File: config.mk
export PLATFORM = ihp-sg13g2
export DESIGN_NAME = multi_reg_sequencer
export DESIGN_NICKNAME = d
export VERILOG_FILES = /design/src/rtl/multi_reg_sequencer.sv
export SDC_FILE = /design/constraint.sdc
export NUM_CORES = 1
export LEC_CHECK = 0
export BUFFER_PORTS_ARGS = -buffer_cell sg13g2_buf_2
export CAP_MARGIN = 5
export CORE_MARGIN = 17
export CORE_UTILIZATION = 40
export DETAILED_ROUTE_END_ITERATION = 7
export HOLD_SLACK_MARGIN = 0.05
export SYNTH_ARGS = -nofsm -noshare
export SYNTH_HDL_FRONTEND = slang
export SYNTH_SLANG_ARGS = --single-unit
File: constraint.sdc
create_clock -name CLK -period 3.55 [get_ports CLK]
set_input_delay 0.71 -clock CLK [delete_from_list [all_inputs] [get_ports CLK]]
set_output_delay 0.71 -clock CLK [all_outputs]
set_load 0.02 [all_outputs]
File: src/rtl/multi_reg_sequencer.sv
// -----------------------------------------------------------------------------
// multi_reg_sequencer
//
// Sequences multi-register transfers (LDM/STM/PUSH/POP) between the register
// file and the data-memory port. The latched register list is walked from the
// lowest set bit to the highest, one register per memory beat. Stores read
// each register through RA/RDATA; loads write through port 1 (WEN1/WA1/DI1).
// A load of R15 is steered to the PC instead of port 1. At the end, the
// optional base writeback uses port 2 (WEN2/WA2/DI2).
//
// Ports
//   CLK, nRST           clock, asynchronous active-low reset
//   START               one-cycle request, accepted only while BUSY=0
//   LOAD/DECR/WBACK     direction, descending mode, base writeback enable
//   RLIST/BASE/BASE_REG register list, base address, base register index
//   BUSY/DONE           busy flag, one-cycle completion pulse
//   MREQ/MWRITE/MADDR   memory request, write flag, word address
//   MWDATA/MRDATA       store data (= RDATA), load data
//   MREADY              beat complete this cycle
//   RA/RDATA            regfile read port
//   WEN1/WA1/DI1        regfile write port 1 (load data)
//   WEN2/WA2/DI2        regfile write port 2 (base writeback)
//   PC_WEN/PC_DATA      PC load for a load of R15
// -----------------------------------------------------------------------------
module multi_reg_sequencer (
   input  logic        CLK,
   input  logic        nRST,
   input  logic        START,
   input  logic        LOAD,
   input  logic        DECR,
   input  logic        WBACK,
   input  logic [15:0] RLIST,
   input  logic [31:0] BASE,
   input  logic [3:0]  BASE_REG,
   output logic        BUSY,
   output logic        DONE,
   output logic        MREQ,
   output logic        MWRITE,
   output logic [31:0] MADDR,
   output logic [31:0] MWDATA,
   input  logic [31:0] MRDATA,
   input  logic        MREADY,
   output logic [3:0]  RA,
   input  logic [31:0] RDATA,
   output logic        WEN1,
   output logic [3:0]  WA1,
   output logic [31:0] DI1,
   output logic        WEN2,
   output logic [3:0]  WA2,
   output logic [31:0] DI2,
   output logic        PC_WEN,
   output logic [31:0] PC_DATA
);

   typedef enum logic [1:0] {
      S_IDLE = 2'd0,
      S_XFER = 2'd1,
      S_FIN  = 2'd2
   } state_t;

   state_t      r_state;
   logic        r_load;
   logic        r_wback;
   logic        r_base_in_list;
   logic [3:0]  r_base_reg;
   logic [15:0] r_list;
   logic [31:0] r_final;
   logic [31:0] r_addr;
   logic        r_mreq;
   logic        r_mwrite;
   logic [3:0]  r_ra;
   logic        r_done;
   logic        r_wen2;
   logic [3:0]  r_wa2;
   logic [31:0] r_di2;

   logic [15:0] w_list_in;
   logic [4:0]  w_cnt;
   logic [31:0] w_four_cnt;
   logic [31:0] w_base_dn;
   logic [31:0] w_start_addr;
   logic [31:0] w_final;
   logic [15:0] w_list_next;
   logic        w_beat;
   logic        w_wen1;
   logic        w_pc_wen;

   function automatic logic [4:0] f_popcount(input logic [15:0] l);
      logic [4:0] c;
      c = '0;
      for (int i = 0; i < 16; i++) c = c + {4'b0000, l[i]};
      return c;
   endfunction

   // Scanning from the top lets the last hit be the lowest set bit.
   function automatic logic [3:0] f_lowest(input logic [15:0] l);
      logic [3:0] idx;
      idx = '0;
      for (int i = 15; i >= 0; i--) if (l[i]) idx = 4'(i);
      return idx;
   endfunction

   // A store never transfers R15.
   assign w_list_in    = LOAD ? RLIST : {1'b0, RLIST[14:0]};
   assign w_cnt        = f_popcount(w_list_in);
   assign w_four_cnt   = {25'd0, w_cnt, 2'b00};
   assign w_base_dn    = BASE - w_four_cnt;
   assign w_start_addr = (DECR ? w_base_dn : BASE) & 32'hFFFF_FFFC;
   assign w_final      = (DECR ? w_base_dn : BASE + w_four_cnt) & 32'hFFFF_FFFC;

   assign w_list_next  = r_list & ~(16'h0001 << r_ra);
   assign w_beat       = (r_state == S_XFER) && MREADY;
   assign w_wen1       = w_beat && r_load && (r_ra != 4'hF);
   assign w_pc_wen     = w_beat && r_load && (r_ra == 4'hF);

   assign BUSY    = (r_state != S_IDLE);
   assign DONE    = r_done;
   assign MREQ    = r_mreq;
   assign MWRITE  = r_mwrite;
   assign MADDR   = r_addr;
   assign RA      = r_ra;
   assign MWDATA  = RDATA;
   // Load-side outputs are gated so they read zero whenever no write is made.
   assign WEN1    = w_wen1;
   assign WA1     = w_wen1 ? r_ra : 4'h0;
   assign DI1     = w_wen1 ? MRDATA : 32'h0;
   assign PC_WEN  = w_pc_wen;
   assign PC_DATA = w_pc_wen ? MRDATA : 32'h0;
   assign WEN2    = r_wen2;
   assign WA2     = r_wa2;
   assign DI2     = r_di2;

   always_ff @(posedge CLK or negedge nRST) begin
      if (!nRST) begin
         r_state        <= S_IDLE;
         r_load         <= 1'b0;
         r_wback        <= 1'b0;
         r_base_in_list <= 1'b0;
         r_base_reg     <= 4'h0;
         r_list         <= 16'h0;
         r_final        <= 32'h0;
         r_addr         <= 32'h0;
         r_mreq         <= 1'b0;
         r_mwrite       <= 1'b0;
         r_ra           <= 4'h0;
         r_done         <= 1'b0;
         r_wen2         <= 1'b0;
         r_wa2          <= 4'h0;
         r_di2          <= 32'h0;
      end else begin
         case (r_state)
            S_IDLE: begin
               r_done <= 1'b0;
               r_wen2 <= 1'b0;
               if (START) begin
                  r_load         <= LOAD;
                  r_wback        <= WBACK;
                  r_base_reg     <= BASE_REG;
                  r_base_in_list <= w_list_in[BASE_REG];
                  r_final        <= w_final;
                  r_list         <= w_list_in;
                  r_addr         <= w_start_addr;
                  if (w_list_in != 16'h0) begin
                     r_state  <= S_XFER;
                     r_mreq   <= 1'b1;
                     r_mwrite <= ~LOAD;
                     r_ra     <= f_lowest(w_list_in);
                  end else begin
                     // Empty list: completion pulse only, never a writeback.
                     r_state <= S_FIN;
                     r_done  <= 1'b1;
                  end
               end
            end

            S_XFER: begin
               // Request, address, direction and RA hold until MREADY.
               if (MREADY) begin
                  r_list <= w_list_next;
                  r_addr <= r_addr + 32'd4;
                  if (w_list_next == 16'h0) begin
                     r_state  <= S_FIN;
                     r_mreq   <= 1'b0;
                     r_mwrite <= 1'b0;
                     r_done   <= 1'b1;
                     // A loaded base register keeps its loaded value.
                     r_wen2   <= r_wback && !(r_load && r_base_in_list);
                     r_wa2    <= r_base_reg;
                     r_di2    <= r_final;
                  end else begin
                     r_ra <= f_lowest(w_list_next);
                  end
               end
            end

            S_FIN: begin
               r_state <= S_IDLE;
               r_done  <= 1'b0;
               r_wen2  <= 1'b0;
            end

            default: begin
               r_state <= S_IDLE;
               r_mreq  <= 1'b0;
               r_done  <= 1'b0;
               r_wen2  <= 1'b0;
            end
         endcase
      end
   end

endmodule

Word-level counts from Yosys, hierarchy flattened
Cells that the tools add are included.
{"block": "op_classes", "reduce_logical": 20, "add_sub_neg": 18, "bitwise_logic": 4, "div": 0, "shifts": 1, "mux": 72, "n_eq_ne": 9, "multipliers": 0, "n_lt_le_gt_ge": 1}
{"cell": "$mux W32", "count": 6}
{"cell": "$mux W4", "count": 37}
{"cell": "$pmux W32 S2", "count": 1}
{"cell": "$add A5 B1 Y5", "count": 11}
{"cell": "$mux W16", "count": 3}
{"cell": "$add A32 B3 Y32 const B", "count": 1}
{"cell": "$add A32 B7 Y32", "count": 1}
{"cell": "$pmux W16 S2", "count": 1}
{"cell": "$sub A32 B7 Y32", "count": 1}
{"cell": "$and A16 B16 Y16", "count": 1}
{"cell": "$logic_not A16 Y1", "count": 1}
{"cell": "$not A16 Y16", "count": 1}
{"cell": "$reduce_bool A16 Y1", "count": 1}
{"cell": "$shl A1 B4 Y16 const A", "count": 1}
{"cell": "$reduce_and A5 Y1", "count": 3}
{"cell": "$mux W1", "count": 14}
{"cell": "$reduce_and A3 Y1", "count": 3}
{"cell": "$mux W2", "count": 4}
{"cell": "$ne A2 B2 Y1 const B", "count": 4}
{"cell": "$pmux W4 S2", "count": 1}
{"cell": "$logic_and A1 B1 Y1", "count": 6}
{"cell": "$add A4 B1 Y5", "count": 1}
{"cell": "$lt A4 B5 Y1 const B", "count": 1}
{"cell": "$add A3 B1 Y4", "count": 1}
{"cell": "16 further kinds", "count": 20}
{"block": "totals", "rom_bits": 0, "output_inout_bits": 179, "word_cells": 140, "ff_bits": 129, "inputBits": 123, "latchBits": 0, "memories": 0, "ram_bits": 0}

Depth between registers and ports, before layout
Gate-level depths: netlist of the first run.
{"block": "depth", "depth_word": 22, "depth_mapped": 23, "depth_no_buf": 14}

Worst setup path before layout of the first run
Ideal clock, no wire load.
{"block": "synth_path", "kind": "input port to flip-flop", "start": "input port RLIST[0]", "end": "register r_final[10]", "n_path_buf": 7, "stages": 21, "arrival_ns": 3.129, "slack_ns": 0.296, "required_time_ns": 3.425, "setup_ns": 0.125, "path_cell_list": "buf_8 > xor2_1 > xnor2_1 > xnor2_1 > or2_1 > buf_1 > a21o_1 > a21o_1 > buf_2 > a21o_1 > buf_4 > nand3_1 > a21o_2 > buf_8 > a221oi_1 > buf_4 > or4_1 > buf_2 > o21ai_1 > a221oi_1 > o21ai_1"}
{"block": "synth_via", "elab_chain_cells": 18}
{"item": "from (decl)", "line_no": "32", "source": "input logic [15:0] RLIST,"}
{"item": "$mux W16 *", "line_no": "104", "source": "assign w_list_in = LOAD ? RLIST : {1'b0, RLIST[14:0]};"}
{"item": "$add A1 B1 Y2 *", "line_no": "91", "source": "for (int i = 0; i < 16; i++) c = c + {4'b0000, l[i]};"}
{"item": "$add A2 B1 Y3 *", "line_no": "91"}
{"item": "$add A3 B1 Y4 *", "line_no": "91"}
{"item": "$add A4 B1 Y5 *", "line_no": "91"}
{"item": "$add A5 B1 Y5 * (11 in series)", "line_no": "91"}
{"item": "$add A32 B7 Y32 or $sub A32 B7 Y32 (tied branches)", "line_no": "109, 107"}
{"item": "$mux W32 *", "line_no": "109", "source": "assign w_final = (DECR ? w_base_dn : BASE + w_four_cnt) & 32'hFFFF_FFFC;"}
{"item": "to (signal assigned)", "line_no": "160", "source": "r_final <= w_final;"}
{"item": "to (decl)", "line_no": "67", "source": "logic [31:0] r_final;"}
Every way passes the cells marked *; elsewhere a longest branch is shown, timed or not.
A chain may end at the register's enable or synchronous reset.

Worst setup path after layout of the first run
{"block": "layout_path", "start": "input port RLIST[1]", "end": "register r_addr[23], in the netlist MADDR[23]"}
{"block": "layout_via", "elab_chain_cells": 20}
{"item": "$mux W16", "line_no": "104"}
{"item": "$add A1 B1 Y2", "line_no": "91"}
{"item": "$add A2 B1 Y3", "line_no": "91"}
{"item": "$add A3 B1 Y4", "line_no": "91"}
{"item": "$add A4 B1 Y5", "line_no": "91"}
{"item": "$add A5 B1 Y5 (11 in series)", "line_no": "91"}
{"item": "$sub A32 B7 Y32", "line_no": "107", "source": "assign w_base_dn = BASE - w_four_cnt;"}
{"item": "$mux W32", "line_no": "108", "source": "assign w_start_addr = (DECR ? w_base_dn : BASE) & 32'hFFFF_FFFC;"}
{"item": "$mux W32", "line_no": "155", "source": "if (START) begin"}
{"item": "$pmux W32 S2", "line_no": "151", "source": "case (r_state)"}
{"item": "to (signal assigned)", "line_no": "162", "source": "r_addr <= w_start_addr;"}
{"item": "to (signal assigned)", "line_no": "180", "source": "r_addr <= r_addr + 32'd4;"}
{"item": "to (decl)", "line_no": "68", "source": "logic [31:0] r_addr;"}
No other way between the ends. The select of a mux whose other input is x is not followed.

==> flow_summary.json, run 1 <==
{
  "grt_pass1_wl_mm": 71.6,
  "start_util_pct": 40.9,
  "drt-total-wl_mm": 46.6,
  "cts_buffers": 49,
  "dp_hpwl_mm": 37.2,
  "drv_cap": 0,
  "fillers": 2651,
  "final_max_slew_viol_count": 0,
  "regArea_um2": 6220,
  "tap_cells": 0,
  "clk_pin_slew_worst_paths_ns": 0.03,
  "required_ns": 3.78,
  "num_vias": 10287,
  "ctsResizeCount": 0,
  "crit_fanout": 8,
  "critPathLaunchType": "input pin",
  "end_kind": "register",
  "drive_gt1_share_pct": 19.5,
  "failed_checks": "fanout limit",
  "powerDensity_nw_per_um2": 335,
  "synth-seq-cells": 127,
  "cts_tree": "done",
  "die_h_um": 246,
  "final_util_pct": 48.6,
  "grt_remaining_overflow": 0,
  "cts_root_buffer": "buf_8",
  "dieArea_um2": 60600,
  "yosys-top-cells-count": "buf_1 (149), nand2_1 (129), dfrbpq_1 (127), o21ai_1 (114), nor2_1 (108)",
  "yosysMostFrequentCell": "buf_1",
  "synth_top_area_share_pct": 34.5,
  "place_inst": 1543,
  "clock_path_buffers": 3,
  "setup_viol": 0,
  "crit_type": "in -> reg",
  "clkSinkCount": 127,
  "first_pass_iters": 4,
  "htree_levels": 5,
  "max_clock_freq_mhz": 311,
  "totalNegativeSetupSlack_ns": 0,
  "vias_per_cell": 6.46,
  "status": "complete, but fails checks",
  "die_w_um": 246,
  "nNetsFinal": 1717,
  "hold_buffers": 0,
  "yosysUniqueCellTypes": 39,
  "gp_congestion": 0.533,
  "antenna_found_initial": 0,
  "antennaDiodeCount": 0,
  "skew_ns": 0.00704,
  "hold_viol": 0,
  "ant_nets": 0,
  "yosysSeqAreaShare_pct": 34.5,
  "grt_pass1_vias": 10386,
  "pin_count": 302,
  "grt_max_degree": 17,
  "final_cells": 1593,
  "grt_usage_pct": 10.0,
  "postSynthCellCount": 1333,
  "rsz0062_at_grt": "no",
  "crit_arrival_ns": 3.44,
  "yosysTopAreaCell": "dfrbpq_1",
  "clock_latency_ns": 0.37,
  "finalPower_mw": 7.17,
  "wl_per_cell_um": 29.2,
  "ys.flop_type": "dfrbpq_1",
  "fp.coreArea_um2": 44000,
  "io_buffers": 231,
  "fin_crit_ns": 3.21,
  "area_growth_pct": 18.8,
  "p_leak_nw": 1530,
  "drc": 0,
  "syn_area_um2": 18000,
  "ys_warn_count": 1,
  "fin_crit_sh_pct": 90.5,
  "multi_input_area_um2": 10000,
  "post-cts-setup-buffers": 0,
  "vdd_drop_max_v": 0.0161,
  "avgSynthCellArea_um2": 13.5,
  "synth.area.top_cells": "dfrbpq_1 (35%), buf_1 (6.0%), o21ai_1 (5.7%)",
  "drt_iter0_markers": 583,
  "min_path_type": "reg -> reg",
  "worst_pin_slew_ns": 0.412,
  "num_rows": 55,
  "slew_headroom_pct": 83.6,
  "drv_fanout": 1
}
==> layer usage <==
metal	wire (µm)	up-vias	global-route usage, %
Metal1	-	5182	-
Metal2	22900	4824	23.8
Metal3	21800	279	16.7
Metal4	1820	2	0.416
Metal5	2	-	0
==> worst max-delay path: stages <==
cell and delay (ns):
buf_2 0.10, o21ai_1 0.17, a22oi_1 0.22, o21ai_1 0.17
nand4_1 0.22, nand2_1 0.12, nand3_1 0.19, nand3_1 0.14
a21oi_1 0.16, nor2_1 0.12, a221oi_1 0.15, buf_8 0.13
nor4_2 0.31, buf_2 0.19, nand2_1 0.07, xor2_1 0.11
a221oi_1 0.15
==> cell type report <==
class	count	area share (%)
Multi-Input combinational cell	973	46.8
Sequential cell	127	29.1
Timing Repair Buffer	387	15.6
Clock buffer	49	7.03
Inverter	52	1.33
Tie cell	4	0.136
Clock inverter	1	0.0254
==> through the flow <==
step | hold WS, ns | setup WS, ns | cell area (µm²)
floorplan | 0.262 | 0.296 | 18000
global placement | 0.278 | 0.0756 | 19900
detailed placement | 0.279 | 0.0487 | 19900
CTS | 0.286 | 0.422 | 21400
global route | 0.304 | 0.100 | 21400
finish | 0.284 | 0.338 | 21400
==> cells in the final DEF, fill, tap and decap left out, types with 16 or more instances in the layout <==
master,instances
buf_16,16
nor4_1,20
buf_1,138
and2_1,104
dfrbpq_1,127
xnor2_1,45
nand3_1,46
o21ai_1,114
buf_2,241
a22oi_1,27
buf_8,37
a221oi_1,39
nand4_1,29
nor3_1,32
a21oi_1,91
nand2_1,129
mux2_1,49
nor2_1,108
nor2b_1,17
inv_1,52
==> power breakdown <==
group / switching, mW / internal, mW
logic: 1.33 / 0.931
clock network: 0.574 / 1.33
registers: 0.282 / 2.72
==> cell families after synthesis <==
family                    count (synthesis)  share of synthesized area [%]
buffers and inverters                   232                           9.87
AOI/OAI and AO/OA                       287                           16.3
and+or+nand+nor                         576                           28.8
other                                     1                         0.0403
muxes                                    54                           5.99
DFF                                     127                           34.5
xor gates and xnor gates                 56                           4.51
==> worst paths after layout <==
| path | startpoint | endpoint | slack, ns | depth (start not counted) |
|---|---|---|---|---|
| max | RLIST[1] | MADDR[23] | 0.34 | 17 |
| min reg2reg | r_list[1] | r_list[1] | 0.28 | 2 |
| max reg2reg | RA[0] | DI2[28] | 0.96 | 10 |
| min | r_list[1] | r_list[1] | 0.28 | 2 |
| max in group asynchronous | nRST | DI2[23] | 2.05 | 5 |
| min in group asynchronous | nRST | r_list[11] | 0.62 | 1 |
Power figures use the tool's default switching activity.
==> run 2, diff against run 1 <==
--- a/config.mk
+++ b/config.mk
@@ -5,7 +5,7 @@
 export SDC_FILE = /design/constraint.sdc
 export NUM_CORES = 1
 export LEC_CHECK = 0
-export BUFFER_PORTS_ARGS = -buffer_cell sg13g2_buf_2
+export BUFFER_PORTS_ARGS = -buffer_cell sg13g2_buf_1
 export CAP_MARGIN = 5
 export CORE_MARGIN = 17
 export CORE_UTILIZATION = 40
==> run 2 against run 1 <==
The run still ends with fanout limit unresolved. Fmax decreased by 2.2%. Core utilization shrank 0.96 points. Clock-buffer cell count stayed put. First-iteration DRC count grew 5.7%. Routed wire length barely moved. Global-route usage increased by 0.060 points. Non-clock buffer count is 4 higher.
==> flow_summary.json, run 2 (same netlist as run 1, synthesis figures left out) <==
{
  "grtUsagemetal3_pct": 16.4,
  "crit_fanout": 6,
  "rsz0062_at_grt": "no",
  "fp.coreArea_um2": 44000,
  "first_pass_iters": 4,
  "grtUsagemetal2_pct": 24.4,
  "cp_slowest_cell": "nand4_1",
  "start_util_pct": 40.9,
  "vdd_drop_max_v": 0.0112,
  "wl_per_cell_um": 29.2,
  "top_usage_layer": "Metal2",
  "pin_count": 302,
  "required_ns": 3.80,
  "nNetsFinal": 1721,
  "fin_crit_ns": 3.29,
  "die_w_um": 246,
  "worstHoldStart": "r_list[0]",
  "hold_viol": 0,
  "critPathLaunch": "RLIST[7]",
  "io_buffers": 231,
  "final_cell_mix": "buf_1 (374), nand2_1 (129), dfrbpq_1 (127)",
  "slew_headroom_pct": 78.7,
  "dieArea_um2": 60600,
  "p_leak_nw": 1540,
  "fin_crit_sh_pct": 92.5,
  "ant_nets": 0,
  "drt-total-wl_mm": 46.6,
  "num_rows": 55,
  "regArea_um2": 6220,
  "crit_type": "in -> reg",
  "post-cts-setup-buffers": 0,
  "dp_hpwl_mm": 37.4,
  "r2r_start": "RA[0]",
  "vias_per_cell": 6.39,
  "gp_congestion": 0.536,
  "critPathLaunchType": "input pin",
  "failed_checks": "fanout limit",
  "multi_input_area_um2": 10000,
  "cts_root_buffer": "buf_8",
  "drv_fanout": 1,
  "hold_buffers": 0,
  "drv_cap": 0,
  "grt_usage_pct": 10.1,
  "num_vias": 10198,
  "grt_remaining_overflow": 0,
  "setup_viol": 0,
  "grt_pass1_vias": 10150,
  "clock_latency_ns": 0.37,
  "final_common_cell": "buf_1",
  "grt_pass1_wl_mm": 72.0,
  "slowest_delay_ns": 0.24,
  "drc": 0,
  "clock_path_buffers": 3,
  "tap_cells": 0,
  "final_max_slew_viol_count": 0,
  "die_h_um": 246,
  "clk_pin_slew_worst_paths_ns": 0.02,
  "ctsResizeCount": 0,
  "cts_buffers": 49,
  "dpl-instance-area_um2": 19400,
  "crit_arrival_ns": 3.53,
  "drt_iter0_markers": 616,
  "skew_ns": 0.00707,
  "fillers": 2690,
  "use_metal4_pct": 0.466,
  "min_path_type": "reg -> reg",
  "worst_pin_slew_ns": 0.535,
  "cp_cell_sequence": "buf_1 -> buf_1 -> nand2_1 -> a22oi_1 -> or3_1 -> nand4_1 -> nand2_1 -> nand3_1 -> nand3_1 -> buf_1 -> nand3_1 -> a221oi_1 -> or4_1 -> nand4_1 -> buf_2 -> nand4_1 -> buf_1 -> nand4_1 -> nand3_1",
  "end_kind": "register",
  "cts_tree": "done",
  "drive_gt1_share_pct": 4.95,
  "grt_max_degree": 17,
  "htree_levels": 5,
  "clkSinkCount": 127,
  "powerDensity_nw_per_um2": 337,
  "antennaDiodeCount": 0,
  "area_growth_pct": 16.4,
  "max_clock_freq_mhz": 304,
  "antenna_found_initial": 0,
  "status": "complete, but fails checks",
  "totalNegativeSetupSlack_ns": 0,
  "final_area_um2": 21000
}
run 2: changes by cell type in the layout (fill, tap and decap cells not counted), sizes merged:
cell,delta
buf,+4
run 2: where the power goes:
part / total, mW / internal (mW) / switching (mW)
Clock: 1.91 / 1.33 / 0.570
Sequential: 3.00 / 2.72 / 0.283
Combinational: 2.16 / 0.830 / 1.33
run 2: path summary, 6_finish.rpt:
| path | cells past startpoint | end | slack [ns] |
|---|---|---|---|
| min in group asynchronous | 1 | r_final[3] | 0.74 |
| hold / removal | 2 | r_list[0] | 0.28 |
| setup / recovery | 19 | r_final[20] | 0.26 |
| max in group asynchronous | 4 | MADDR[9] | 2.04 |
| hold reg to reg | 2 | r_list[0] | 0.28 |
| setup reg to reg | 10 | DI2[7] | 0.86 |
run 2: critical path, delay by kind of cell:
family | cells | cell delay [ns]
simple gates | 12 | 1.65
buf+inv | 5 | 0.74
compound gates | 2 | 0.42
run 2: area by class of cell:
class	instances	share of cell area, %
Sequential cell	127	29.7
Inverter	52	1.36
Clock buffer	49	7.17
Tie cell	4	0.138
Multi-Input combinational cell	973	47.7
Clock inverter	1	0.0260
Timing Repair Buffer	391	13.9
run 2: stage by stage:
stage	std cells	utilization, %	total power, mW	hold WS [ns]	setup WS (ns)
floorplan	1336	-	4.49	0.262	0.296
global placement	1545	44.2	5.13	0.278	-0.00948
detailed placement	1545	44.2	5.16	0.277	-0.0775
CTS	1595	47.6	7.08	0.286	0.301
global route	1597	47.6	7.45	0.304	0.00474
finish	1597	47.6	7.07	0.283	0.265
run 2: metal layers:
layer,vias up,routed length (µm)
Metal1,5184,-
Metal2,4751,23300
Metal3,261,21500
Metal4,2,1750
Metal5,-,6
==> run 3, diff against run 2 <==
==> constraint.sdc (replaced) <==
create_clock -name CLK -period 3.4 [get_ports CLK]
set_input_delay 0.68 -clock CLK [delete_from_list [all_inputs] [get_ports CLK]]
set_output_delay 0.68 -clock CLK [all_outputs]
set_load 0.02 [all_outputs]
==> run 3 against run 2 <==
The run still ends with fanout limit unresolved. Clock power rose by 4%. Largest cell class unchanged. Die area did not move. Clock-buffer cell count did not move. Critical path type unchanged. Non-clock buffer count rose by 33. Largest power group unchanged. Combinational power rose by 6%. Core utilization rose by 0.76 points.
==> flow_summary.json, run 3 (same netlist as run 1, synthesis figures left out) <==
{
  "vias_per_cell": 6.34,
  "crit_path_frequent_cell": "buf_1",
  "hold_buffers": 0,
  "failed_checks": "fanout limit",
  "dp_hpwl_mm": 37.7,
  "final_cell_mix": "buf_1 (396), nand2_1 (129), dfrbpq_1 (127)",
  "reg2reg_setup_slack_ns": 0.83,
  "dieArea_um2": 60600,
  "min_path_type": "reg -> reg",
  "antennaDiodeCount": 0,
  "crit_fanout": 8,
  "required_ns": 3.62,
  "cp_cell_sequence": "buf_1 -> xnor2_1 -> xnor2_1 -> buf_2 -> a21o_1 -> buf_1 -> nand4_1 -> and4_1 -> a221oi_1 -> buf_1 -> nor2_1 -> a21oi_1 -> o21ai_1 -> o21ai_1 -> buf_1 -> or4_1 -> buf_2 -> nor2_1 -> xnor2_1 -> a221oi_1",
  "skew_ns": 0.0201,
  "htree_levels": 5,
  "clkSinkCount": 127,
  "drt-total-wl_mm": 46.7,
  "max_clock_freq_mhz": 318,
  "final_area_um2": 21300,
  "vdd_drop_max_v": 0.0121,
  "crit_arrival_ns": 3.37,
  "critPathTopFamily": "compound AO/OA/AOI/OAI gates",
  "fin_crit_ns": 3.15,
  "antenna_found_initial": 0,
  "hold_viol": 0,
  "powerDensity_nw_per_um2": 347,
  "power_switching_mw": 2.27,
  "cts_tree": "done",
  "first_pass_iters": 4,
  "cts_buffers": 49,
  "drt_iter0_markers": 629,
  "p_sw_share_pct": 30.7,
  "num_rows": 55,
  "rsz0062_at_grt": "no",
  "finalPower_mw": 7.40,
  "end_kind": "register",
  "drive_gt1_share_pct": 5.52,
  "critPathBufInv": 6,
  "p_int_mw": 5.13,
  "grt_pass1_vias": 10438,
  "grt_usage_pct": 10.1,
  "grt_max_degree": 17,
  "setup_viol": 0,
  "cp_slowest_cell": "o21ai_1",
  "pwr-share-clk_pct": 26.8,
  "final_common_cell": "buf_1",
  "comb_power_share_pct": 31.0,
  "p_leak_nw": 1530,
  "die_h_um": 246,
  "cts_root_buffer": "buf_8",
  "fin_crit_sh_pct": 92.5,
  "critPathLaunchType": "input pin",
  "pin_count": 302,
  "drv_cap": 0,
  "wl_per_cell_um": 28.7,
  "nNetsFinal": 1754,
  "drv_fanout": 1,
  "clock_latency_ns": 0.38,
  "io_buffers": 231,
  "num_vias": 10330,
  "die_w_um": 246,
  "grt_pass1_wl_mm": 72.1,
  "slowest_delay_ns": 0.32,
  "worst_pin_slew_ns": 0.498,
  "final_max_slew_viol_count": 0,
  "grt_remaining_overflow": 0,
  "status": "complete, but fails checks",
  "ant_nets": 0,
  "drc": 0,
  "clk_pin_slew_worst_paths_ns": 0.02,
  "start_util_pct": 40.9,
  "clock_path_buffers": 3,
  "post-cts-setup-buffers": 0,
  "fp.coreArea_um2": 44000,
  "ctsResizeCount": 0,
  "slew_headroom_pct": 80.1,
  "tap_cells": 0,
  "p_seq_share_pct": 42.2,
  "gp_congestion": 0.541,
  "dpl-instance-area_um2": 19800,
  "crit_type": "in -> reg",
  "area_growth_pct": 18.3
}
run 3: changes by cell type in the layout (fill, tap and decap cells not counted), sizes merged:
| cell | delta |
|---|---|
| buf | +33 |
run 3: final cells by class:
class | count | area [µm²]
clock buffers | 49 | 1500
clock inverters | 1 | 5.44
repair buffers | 424 | 3260
flip-flops and latches | 127 | 6220
multi-input cells | 973 | 10000
inverters | 52 | 285
fillers | 2661 | 22700
tie cells | 4 | 29.0
run 3: path summary, 6_finish.rpt:
kind / from / endpoint / depth (start not counted)
max: RLIST[7] / MADDR[21] / 20
min in group asynchronous: nRST / DI2[3] / 1
min reg2reg: r_list[0] / r_list[0] / 2
min: r_list[0] / r_list[0] / 2
max in group asynchronous: nRST / MADDR[20] / 4
max reg2reg: RA[2] / DI2[6] / 11
run 3: through the flow:
stage | setup TNS, ns | setup WS [ns] | util [%] | hold WS, ns | std cells
global route | 0 | 0.000155 | 48.4 | 0.305 | 1630
finish | 0 | 0.254 | 48.4 | 0.285 | 1630
detailed placement | -0.656 | -0.0634 | 45.0 | 0.281 | 1580
floorplan | 0 | 0.176 | - | 0.262 | 1336
global placement | 0 | 0.0228 | 45.0 | 0.278 | 1580
CTS | 0 | 0.312 | 48.4 | 0.288 | 1630
run 3: power groups by stage:
stage | registers [mW] | logic, mW | clock network, mW
after floorplan | 3.20 | 1.49 | 0
final | 3.12 | 2.29 | 1.98
after CTS | 3.13 | 2.31 | 1.99
after global placement | 3.13 | 2.27 | 0
after global routing | 3.19 | 2.54 | 2.07
after detailed placement | 3.15 | 2.29 | 0
run 3: per-layer routing:
metal / wire [µm] / up-vias / global-route usage (%) / share of wire (%)
Metal5: 78 / - / 0 / 0.17
Metal4: 1940 / 6 / 0.573 / 4.1
Metal3: 21900 / 256 / 16.6 / 47
Metal2: 22800 / 4820 / 24.1 / 49
Metal1: - / 5248 / - / -
run 3: worst min-delay path, stage by stage (launching register included):
cell and delay, ns:
dfrbpq_1 0.17, nand2_1 0.04, o21ai_1 0.04
